===== src/rtl/aes_seq_pkg.sv =====
// Shared types for the AES job sequencer: block width, FSM state, job record.
package aes_seq_pkg;

   localparam int AES_BLOCK_W = 128;

   typedef enum logic [2:0] {
      IDLE,
      ISSUE,
      WAIT,
      DRAIN,
      OUT
   } aes_seq_state_t;

   typedef struct packed {
      logic [AES_BLOCK_W-1:0] key;
      logic [AES_BLOCK_W-1:0] plain;
   } aes_job_t;

   // Occupancy needs one extra bit so a full FIFO is distinguishable from empty.
   function automatic int occ_width(input int depth);
      return $clog2(depth) + 1;
   endfunction

endpackage


===== src/rtl/aes_seq_fifo.sv =====
// Ring-buffer job FIFO; the head stays visible until popped so it can be re-issued.
module aes_seq_fifo
   import aes_seq_pkg::*;
#(
   parameter int DEPTH = 4
) (
   input  logic                        clk,
   input  logic                        rst,
   input  logic                        push,
   input  logic                        pop,
   input  aes_job_t                    wdata,
   output aes_job_t                    head,
   output logic                        full,
   output logic                        empty,
   output logic [occ_width(DEPTH)-1:0] count
);

   localparam int PTR_W = $clog2(DEPTH);
   localparam int CNT_W = occ_width(DEPTH);

   aes_job_t         mem [DEPTH];
   logic [PTR_W-1:0] wr_ptr;
   logic [PTR_W-1:0] rd_ptr;
   logic             do_push;
   logic             do_pop;

   assign do_push = push && !full;
   assign do_pop  = pop && !empty;

   // NOTE: the storage array is deliberately not reset; pointers and count
   // define validity, and leaving it out keeps the array mappable to RAM.
   always_ff @(posedge clk) begin
      if (do_push) mem[wr_ptr] <= wdata;
   end

   // NOTE: state is updated with non-blocking assignments so every register
   // samples the pre-edge values regardless of statement order.
   always_ff @(posedge clk) begin
      if (rst) begin
         wr_ptr <= '0;
         rd_ptr <= '0;
         count  <= '0;
      end else begin
         if (do_push) wr_ptr <= wr_ptr + 1'b1;
         if (do_pop)  rd_ptr <= rd_ptr + 1'b1;
         case ({do_push, do_pop})
            2'b10:   count <= count + 1'b1;
            2'b01:   count <= count - 1'b1;
            default: count <= count;
         endcase
      end
   end

   assign full  = (count == CNT_W'(DEPTH));
   assign empty = (count == '0);
   assign head  = mem[rd_ptr];

endmodule


===== src/rtl/aes_job_sequencer.sv =====
// Feeds queued jobs to the AES core one at a time and returns results in order.
// Define AES_SEQ_RETRY_EN to re-issue faulted jobs up to MAX_RETRY times.
module aes_job_sequencer
   import aes_seq_pkg::*;
#(
   parameter int FIFO_DEPTH  = 4,
   parameter int MAX_RETRY   = 2,
   parameter int TIMEOUT_CYC = 64
) (
   input  logic                             clk,
   input  logic                             rst,
   input  logic                             in_valid,
   output logic                             in_ready,
   input  logic [AES_BLOCK_W-1:0]           in_key,
   input  logic [AES_BLOCK_W-1:0]           in_plain,
   output logic                             out_valid,
   input  logic                             out_ready,
   output logic [AES_BLOCK_W-1:0]           out_data,
   output logic                             out_err,
   output logic [1:0]                       out_retries,
   output logic                             core_start,
   output logic [AES_BLOCK_W-1:0]           core_key,
   output logic [AES_BLOCK_W-1:0]           core_plaintext,
   input  logic [AES_BLOCK_W-1:0]           core_ciphertext,
   input  logic                             core_valid,
   input  logic                             core_busy,
   input  logic                             core_fault_alert,
   output logic [15:0]                      fault_cnt,
   output logic [occ_width(FIFO_DEPTH)-1:0] jobs_pending
);

   localparam int               TMO_W    = $clog2(TIMEOUT_CYC) + 1;
   localparam logic [TMO_W-1:0] TMO_LAST = TMO_W'(TIMEOUT_CYC - 1);

   aes_seq_state_t   state;
   aes_seq_state_t   state_nxt;
   aes_job_t         in_job;
   aes_job_t         head;
   logic             fifo_full;
   logic             fifo_empty;
   logic             pop;
   logic             fault_evt;
   logic [TMO_W-1:0] tmo_cnt;
   logic [1:0]       retry;

   assign in_job = '{key: in_key, plain: in_plain};

   aes_seq_fifo #(.DEPTH(FIFO_DEPTH)) u_fifo (
      .clk   (clk),
      .rst   (rst),
      .push  (in_valid),
      .pop   (pop),
      .wdata (in_job),
      .head  (head),
      .full  (fifo_full),
      .empty (fifo_empty),
      .count (jobs_pending)
   );

   // NOTE: every always_comb output gets a default first so no path can infer a latch.
   always_comb begin
      state_nxt = state;
      fault_evt = 1'b0;
      pop       = 1'b0;
      case (state)
         IDLE:  if (!fifo_empty && !core_busy) state_nxt = ISSUE;
         ISSUE: state_nxt = WAIT;
         WAIT: begin
            // A fault outranks a simultaneous valid: that result cannot be trusted.
            if (core_fault_alert || tmo_cnt == TMO_LAST) begin
               fault_evt = 1'b1;
`ifdef AES_SEQ_RETRY_EN
               state_nxt = (retry < 2'(MAX_RETRY)) ? DRAIN : OUT;
`else
               state_nxt = OUT;
`endif
            end else if (core_valid) begin
               state_nxt = OUT;
            end
         end
`ifdef AES_SEQ_RETRY_EN
         DRAIN: if (!core_busy) state_nxt = ISSUE;
`endif
         OUT: begin
            if (out_ready) begin
               pop       = 1'b1;
               state_nxt = IDLE;
            end
         end
         default: state_nxt = IDLE;
      endcase
   end

   always_ff @(posedge clk) begin
      if (rst) begin
         state          <= IDLE;
         tmo_cnt        <= '0;
         core_key       <= '0;
         core_plaintext <= '0;
         out_data       <= '0;
         out_err        <= 1'b0;
         fault_cnt      <= '0;
      end else begin
         state <= state_nxt;
         if (state == ISSUE)     tmo_cnt <= '0;
         else if (state == WAIT) tmo_cnt <= tmo_cnt + 1'b1;
         // Latch the head on entry to ISSUE so the core sees it stable through WAIT.
         if (state_nxt == ISSUE && state != ISSUE) begin
            core_key       <= head.key;
            core_plaintext <= head.plain;
         end
         if (fault_evt && fault_cnt != 16'hFFFF) fault_cnt <= fault_cnt + 1'b1;
         if (state == WAIT && state_nxt == OUT) begin
            out_data <= fault_evt ? '0 : core_ciphertext;
            out_err  <= fault_evt;
         end
      end
   end

`ifdef AES_SEQ_RETRY_EN
   always_ff @(posedge clk) begin
      if (rst)                              retry <= '0;
      else if (pop)                         retry <= '0;
      else if (fault_evt && state_nxt == DRAIN) retry <= retry + 1'b1;
   end
`else
   assign retry = 2'b00;
`endif

   assign in_ready    = !fifo_full;
   assign out_valid   = (state == OUT);
   assign core_start  = (state == ISSUE);
   assign out_retries = (state == OUT) ? retry : 2'b00;

endmodule


===== config.mk =====
export PLATFORM = ihp-sg13g2
export DESIGN_NAME = aes_job_sequencer
export DESIGN_NICKNAME = d
export VERILOG_FILES = /design/src/rtl/aes_seq_pkg.sv /design/src/rtl/aes_seq_fifo.sv /design/src/rtl/aes_job_sequencer.sv
export SDC_FILE = /design/constraint.sdc
export NUM_CORES = 1
export LEC_CHECK = 0
export ABC_AREA = 1
export BUFFER_PORTS_ARGS = -buffer_cell sg13g2_buf_2
export CORE_MARGIN = 20
export CORE_UTILIZATION = 29
export CTS_CLUSTER_SIZE = 8
export DETAILED_ROUTE_END_ITERATION = 10
export MAX_ROUTING_LAYER = Metal4
export PLACE_DENSITY = 0.5
export SYNTH_ARGS = -nofsm -noshare
export SYNTH_HDL_FRONTEND = slang
export SYNTH_HIERARCHICAL = 1
export SYNTH_SLANG_ARGS = --single-unit

===== constraint.sdc =====
create_clock -name clk -period 4.14 [get_ports clk]
set_input_delay 0.207 -clock clk [delete_from_list [all_inputs] [get_ports clk]]
set_output_delay 0.207 -clock clk [all_outputs]
set_load 0.005 [all_outputs]

==> results by group, run 1 <==
Clock tree
  • Latest clock arrival within the worst-skew pair: 0.50 ns
  • Max Root-Sink Buffers: 4
  • H-tree depth: 5
  • # Post-CTS Setup Buffers: 0
  • CTS tree: built
  • Inserted Clock Buffers: 230
  • Sink Count: 1444
  • CTS clk-pin slew, worst paths: around 0.020 ns
  • CTS root buffer: buf_16

Synth
  • Area share of the largest cell type after synthesis: between 50% and 60%
  • Largest cells by area after synthesis: dfrbpq_1 60%, o21ai_1 9.8%, nand2_1 9.6%
  • Yosys warns: 4
  • Cells after synthesis: 6940
  • Distinct cell type count after synthesis: 31
  • Number of synthesized register bits: 1444
  • Register area share after synthesis: 59.66%
  • Mean cell area of the mapped netlist: ~17 um^2
  • Post-Syn Area: ~120000 um^2
  • Commonest cells post-synth: 1566 x nand2_1, 1444 x dfrbpq_1, 1282 x o21ai_1, 907 x a21oi_1, 550 x inv_1
  • Most common cell in the netlist: nand2_1
  • Ys flop type: dfrbpq_1
  • Area leader, netlist: dfrbpq_1

STA
  • RSZ-0062 raised after global routing: no
  • Fin. max-slew vios: 0
  • Slew Limit Headroom: 38.16%
  • Measured slew at the worst slew-check pin: roughly 1.6 ns
  • Final min period: roughly 2.7 ns
  • Fin Setup TNS: 0 ns
  • Final worst setup slack: 1.455 ns
  • Max-fanout violation count: 3
  • Final Hold Fails: 0
  • Final setup vio count: 0
  • Final worst-path cycle share: 64.84%
  • Fmax: around 0.37 GHz
  • Max Clock Skew: 0.05973 ns

Critical path
  • Worst reg2reg path depth: 7
  • CP Max Fanout: 8
  • R2r setup slk: 1.46 ns
  • Crit. End Element: flop
  • Reg-to-Reg Start: u_fifo/count[1]$_SDFFE_PP0P_
  • Req. time, crit path: 4.45 ns
  • Crit Path Category: reg -> reg
  • Reg-to-Reg End: u_fifo/mem[0][184]$_DFFE_PP_
  • Worst Setup Start Kind: flop
  • CP arrival: 2.99 ns

Global route
  • Tot GR Track Use: 11.06%
  • GR Overflow Total: 0
  • Number of global-route vias before repair: 58.05k
  • Global-route wire length before repair: between 400000 and 500000 um
  • Initial antenna violation count: 10
  • Largest net degree at the start of global routing: 17

Min path
  • Hold Path Depth: 2
  • Hold Path Sink: core_plaintext[88]$_SDFFE_PP0P_
  • Hold path start: core_plaintext[88]$_SDFFE_PP0P_
  • HP Class: reg -> reg

Floorplan
  • Row count: 168
  • Core outline area: 405700 um^2
  • N_taps: 0
  • Die X-Extent: ~680 um
  • Initial Util: 29.23%
  • Die area: 461700 um^2
  • Die height: between 600 and 700 um
  • I/O pin count: 800

Cells and area
  • Fill cells: 25.70k
  • P&R area growth vs syn: 28.67%
  • Final nets: 10.48k
  • Share of cells above drive strength 1: 11.16%

Power
  • Leak Pwr: 16690 nW
  • Pwr dens: about 270 nW/um^2
  • Peak supply drop: between 10 and 15 mV

Place
  • Setup WS pre-CTS: 1.079 ns
  • DP HPWL: 235000 um
  • GP Congestion: 0.7706
  • Port Buf Inserts: 797

Status
  • Violated checks: fanout limit
  • Status: complete, but fails checks

Detailed routing
  • Drt pass-1 iters: 5
  • Residual DRC count: 0
  • Vias post-DR: 55.13k
  • Post-route ant nets: 0
  • Iter 0 DRT Violations: 2264
  • Routed WL per cell: 29.55 um
  • Via-to-Cell Ratio: between 5 and 6
  • WL final: between 200000 and 300000 um

Job
  • MaxCap Viol Count: 0
-- stage by stage --
stage / total power, mW / instances / util [%] / hold WS, ns / instance area, um^2
CTS: 41.20 / 10100 / 37.57 / 0.01916 / 152400
global placement: 27.86 / 9463 / 33.30 / 0.2757 / 135100
detailed placement: 27.95 / 9463 / 33.30 / 0.2776 / 135100
global route: 42.52 / 10110 / 37.60 / 0.007043 / 152600
finish: 40.97 / 10110 / 37.61 / 0.2817 / 152600
floorplan: 26.35 / 8383 / - / 0.2670 / 129100
-- critical path, cell delays in order (launching register included) --
cell and delay [ns]:
dfrbpq_1 0.23, nor2_2 0.09, a21oi_2 0.12, nand3_1 1.21, buf_8 0.32, buf_1 0.20
buf_1 0.21, o21ai_1 0.13
-- logic make-up (layout without fill, tap and decap cells) --
| group | after synthesis | count (layout) | share of synthesized area [%] |
|---|---|---|---|
| other | 3 | 1460 | 0.01836 |
| xor gates and xnor gates | 7 | 7 | 0.08568 |
| AOI/OAI and AO/OA | 2454 | 2454 | 19.20 |
| DFF | 1444 | 1444 | 59.66 |
| and+or+nand+nor | 1922 | 1922 | 12.16 |
| buffers and inverters | 1110 | 2827 | 8.884 |
-- layer usage --
layer	wire (um)	share of wire, %	track usage [%]
Metal4	4291	1.4	0.1330
Metal3	140100	47	13.80
Metal2	154400	52	18.60
Metal5	0	0	-
-- placed cells by master, fill, tap and decap left out, drive strengths merged --
cell,synthesis,layout
nand4,3,3
nor2b,8,8
a22oi,256,256
xnor2,7,7
o21ai,1282,1282
antennanp,0,14
and3,1,1
nor2,154,154
tielo,1,2
and2,2,2
dlygate4sd3,0,395
nor4,1,1
buf,557,1878
nand2b,5,5
nand3,17,17
nor3,145,145
a21oi,916,916
inv,553,554
and4,1,1
nand2,1585,1585
tiehi,2,1444
dfrbpq,1444,1444
-- flip-flops by register name (all words and copies together) (netlist names), 3 cells and up, named ones only --
name,cells
core_key,128
core_plaintext,128
fault_cnt,16
out_data,128
state,3
tmo_cnt,7
u_fifo/count,3
u_fifo/mem,1024
-- report_power, final --
part / total (mW) / switching, mW / internal, mW
sequential: 24.0 / 1.07 / 22.9
combinational: 4.03 / 2.32 / 1.71
clock: 12.9 / 4.44 / 8.47
total: 41.0 / 7.83 / 33.1
-- how the worst max path moves through the flow --
stage | from | end | cells after the start
finish | u_fifo/count[1]$_SDFFE_PP0P_ | u_fifo/mem[0][184]$_DFFE_PP_ | 7
global route | u_fifo/count[1]$_SDFFE_PP0P_ | u_fifo/mem[0][183]$_DFFE_PP_ | 8
CTS | u_fifo/count[1]$_SDFFE_PP0P_ | u_fifo/mem[0][184]$_DFFE_PP_ | 7
detailed placement | in_valid | u_fifo/mem[0][184]$_DFFE_PP_ | 8
global placement | in_valid | u_fifo/mem[0][188]$_DFFE_PP_ | 8
floorplan | fault_cnt[1]$_SDFFE_PP0P_ | fault_cnt[2]$_SDFFE_PP0P_ | 12
-- what timing repair did --
| action | CTS | global route |
|---|---|---|
| hold endpoints to repair | 1165 | 10 |
| hold buffers | 390 | 5 |
| gates resized for setup | 0 | 0 |
-- area by class of cell --
| type | instances | area [um^2] | share of cell area (%) |
|---|---|---|---|
| clock inverters | 1 | 10.89 | 0.007135 |
| diodes | 14 | 76.20 | 0.04994 |
| multi-input cells | 4383 | 37300 | 24.44 |
| inverters | 553 | 3023 | 1.981 |
| flip-flops and latches | 1444 | 70740 | 46.36 |
| tie cells | 1446 | 10490 | 6.878 |
| clock buffers | 241 | 10930 | 7.164 |
| repair buffers | 2032 | 20010 | 13.12 |
(Power assumes the default switching activity.)
==> inputs of run 2 (changes only) <==
==> constraint.sdc (replaced) <==
create_clock -name clk -period 2.7 [get_ports clk]
set_input_delay 0.135 -clock clk [delete_from_list [all_inputs] [get_ports clk]]
set_output_delay 0.135 -clock clk [all_outputs]
set_load 0.005 [all_outputs]
==> results by group, run 2 (same netlist as run 1, synthesis figures left out) <==
Detailed routing
  • Post-route ant nets: 0 (unchanged)
  • Routed WL per cell: 29.39 um (-0.54%)
  • Via-to-Cell Ratio: 5.454 (about the same)
  • WL final: 297800 um (-0.34%)
  • Vias post-DR: 55.27k (+0.26%)
  • Iter 0 DRT Violations: 2374 (+4.9%)
  • Residual DRC count: 0 (unchanged)
  • Drt pass-1 iters: 5 (unchanged)

Critical path
  • CP Max Fanout: 8 (unchanged)
  • CP peak stage delay: 0.26 ns (-0.95 ns)
  • Worst reg2reg path depth: 12 (+5)
  • Crit Path Category: reg -> reg
  • Req. time, crit path: 3.02 ns (-1.43 ns)
  • Critical path's top delay family: buffers and inverters
  • Worst setup path startpoint: tmo_cnt[2]$_SDFFE_PP0P_
  • CP arrival: 2.30 ns (-0.69 ns)
  • Max stage delay cell, worst path: inv_1
  • CP endpoint: out_data[24]$_SDFFE_PP0P_
  • Worst Setup Start Kind: flop
  • Reg-to-Reg Start: tmo_cnt[2]$_SDFFE_PP0P_
  • Crit. End Element: flop
  • Crit path buf inv count: 5 (+2)
  • CP cell instances: and4_1 > nand4_1 > nand2b_1 > inv_1 > nand2_1 > nand2_1 > inv_1 > buf_2 > buf_4 > buf_1 > nor2_1 > nor3_1
  • R2r setup slk: 0.72 ns (-0.74 ns)
  • Levels on crit path: 12 (+5)
  • Reg-to-Reg End: out_data[24]$_SDFFE_PP0P_

Global route
  • Tot GR Track Use: 11.03% (-0.023 points)
  • Number of global-route vias before repair: 57.79k (-0.45%)
  • Largest net degree at the start of global routing: 17 (unchanged)
  • Initial antenna violation count: 5 (-5)
  • GR Overflow Total: 0 (unchanged)
  • Global-route wire length before repair: 433900 um (-0.32%)

STA
  • Final worst-path cycle share: 73.33% (+8.5 points)
  • Slew Limit Headroom: 74.84% (+37 points)
  • Fmax: 0.5051 GHz (+36%)
  • Worst hold slack: 0.1839 ns (-0.09776 ns)
  • Fin. max-slew vios: 0 (unchanged)
  • Final Hold Fails: 0 (unchanged)
  • Final worst setup slack: 0.7201 ns (-0.7354 ns)
  • Measured slew at the worst slew-check pin: 0.6309 ns (-0.9196 ns)
  • Fin Setup TNS: 0 ns (unchanged)
  • Final min period: 1.980 ns (-0.7046 ns)
  • RSZ-0062 raised after global routing: no
  • Final setup vio count: 0 (unchanged)
  • Max Clock Skew: 0.01938 ns (-0.04035 ns)
  • Max-fanout violation count: 1 (-2)

Clock tree
  • Sink Count: 1444 (unchanged)
  • Inserted Clock Buffers: 230 (unchanged)
  • Latest clock arrival within the worst-skew pair: 0.46 ns (-0.04 ns)
  • CTS root buffer: buf_16
  • CTS tree: built
  • CTS clk-pin slew, worst paths: 0.03 ns (about the same)
  • # Post-CTS Setup Buffers: 0 (unchanged)
  • H-tree depth: 5 (unchanged)
  • Max Root-Sink Buffers: 4 (unchanged)

Floorplan
  • Die height: 679.5 um (unchanged)
  • Initial Util: 29.23% (unchanged)
  • Die X-Extent: 679.5 um (unchanged)
  • I/O pin count: 800 (unchanged)
  • Core outline area: 405700 um^2 (unchanged)
  • Row count: 168 (unchanged)
  • N_taps: 0 (unchanged)
  • Die area: 461700 um^2 (unchanged)

Place
  • GP Congestion: 0.7713 (about the same)
  • Port Buf Inserts: 797 (unchanged)
  • Placed Cells: 9499 (+0.38%)
  • Setup WS pre-CTS: 0.5872 ns (-0.4920 ns)
  • DP HPWL: 234100 um (-0.42%)

Cells and area
  • Largest register FFs: 1024 (unchanged)
  • Share of cells above drive strength 1: 11.41% (+0.25 points)
  • Final nets: 10.51k (+0.28%)
  • Largest Register: u_fifo/mem
  • P&R area growth vs syn: 28.97%
  • Final Non-Filler Cells: 10.13k (+0.20%)
  • Most common cell after layout, fill and taps aside: nand2_1
  • Most frequent cells in the layout: 1566 x nand2_1, 1444 x dfrbpq_1, 1444 x tiehi

Power
  • Pwr dens: 410.5 nW/um^2 (+53%)
  • Peak supply drop: 39.44 mV (+220%)
  • Leak Pwr: 16660 nW (-0.17%)
  • Overall Power: 62.79 mW (+53%)

Status
  • Status: complete, but fails checks
  • Violated checks: fanout limit

Min path
  • HP Class: in -> reg

Job
  • MaxCap Viol Count: 0 (unchanged)
-- run 2: area by class of cell --
| cell class | count | area, um^2 |
|---|---|---|
| timing repair buffer | 2061 | 20420 |
| antenna | 5 | 27.22 |
| tie | 1446 | 10490 |
| inverter | 553 | 3023 |
| sequential | 1444 | 70740 |
| clock buffer | 241 | 10930 |
| multi-input combinational | 4383 | 37300 |
| fill | 25730 | 252800 |
| clock inverter | 1 | 10.89 |
-- run 2: worst min path at each step --
| stage | startpoint | to | slack [ns] | cells after the start |
|---|---|---|---|---|
| floorplan | core_ciphertext[0] | out_data[0]$_SDFFE_PP0P_ | 0.26 | 2 |
| global placement | core_key[40]$_SDFFE_PP0P_ | core_key[40]$_SDFFE_PP0P_ | 0.28 | 2 |
| detailed placement | core_key[71]$_SDFFE_PP0P_ | core_key[71]$_SDFFE_PP0P_ | 0.28 | 2 |
| CTS | core_fault_alert | out_data[10]$_SDFFE_PP0P_ | 0.02 | 6 |
| global route | core_fault_alert | out_data[10]$_SDFFE_PP0P_ | 0.05 | 6 |
| finish | core_busy | core_plaintext[3]$_SDFFE_PP0P_ | 0.18 | 4 |
-- run 2: routing by layer --
layer	track usage, %	routed length, um	vias to the layer above	part of all wire (%)
Metal5	-	0	-	0
Metal4	0.1110	5055	0	1.7
Metal3	13.60	138300	632	46
Metal2	18.79	154500	25410	52
Metal1	-	-	29230	-
-- run 2: metrics by stage --
step                      area, um^2  utilization (%)
after floorplan               129100                -
after CTS                     152900            37.69
after global placement        135600            33.43
final                         152900            37.70
after detailed placement      135600            33.43
after global routing          152900            37.69
-- run 2: timing repair --
action	CTS	global route
hold buffers	388	0
gates resized for setup	0	0
hold endpoints to repair	1159	0
-- run 2: worst reg2reg max path: stages, from the launching register on --
cell and delay, ns:
dfrbpq_1 0.19, and4_1 0.18, nand4_1 0.10, nand2b_1 0.06
inv_1 0.13, nand2_1 0.06, nand2_1 0.22, inv_1 0.26
buf_2 0.16, buf_4 0.13, buf_1 0.17, nor2_1 0.06
nor3_1 0.12
-- run 2: power breakdown --
part | total (mW) | switching (mW) | internal (mW)
Sequential | 36.8 | 1.58 | 35.2
Combinational | 6.21 | 3.58 | 2.64
Clock | 19.8 | 6.82 | 13.0
Total | 62.8 | 12.0 | 50.8
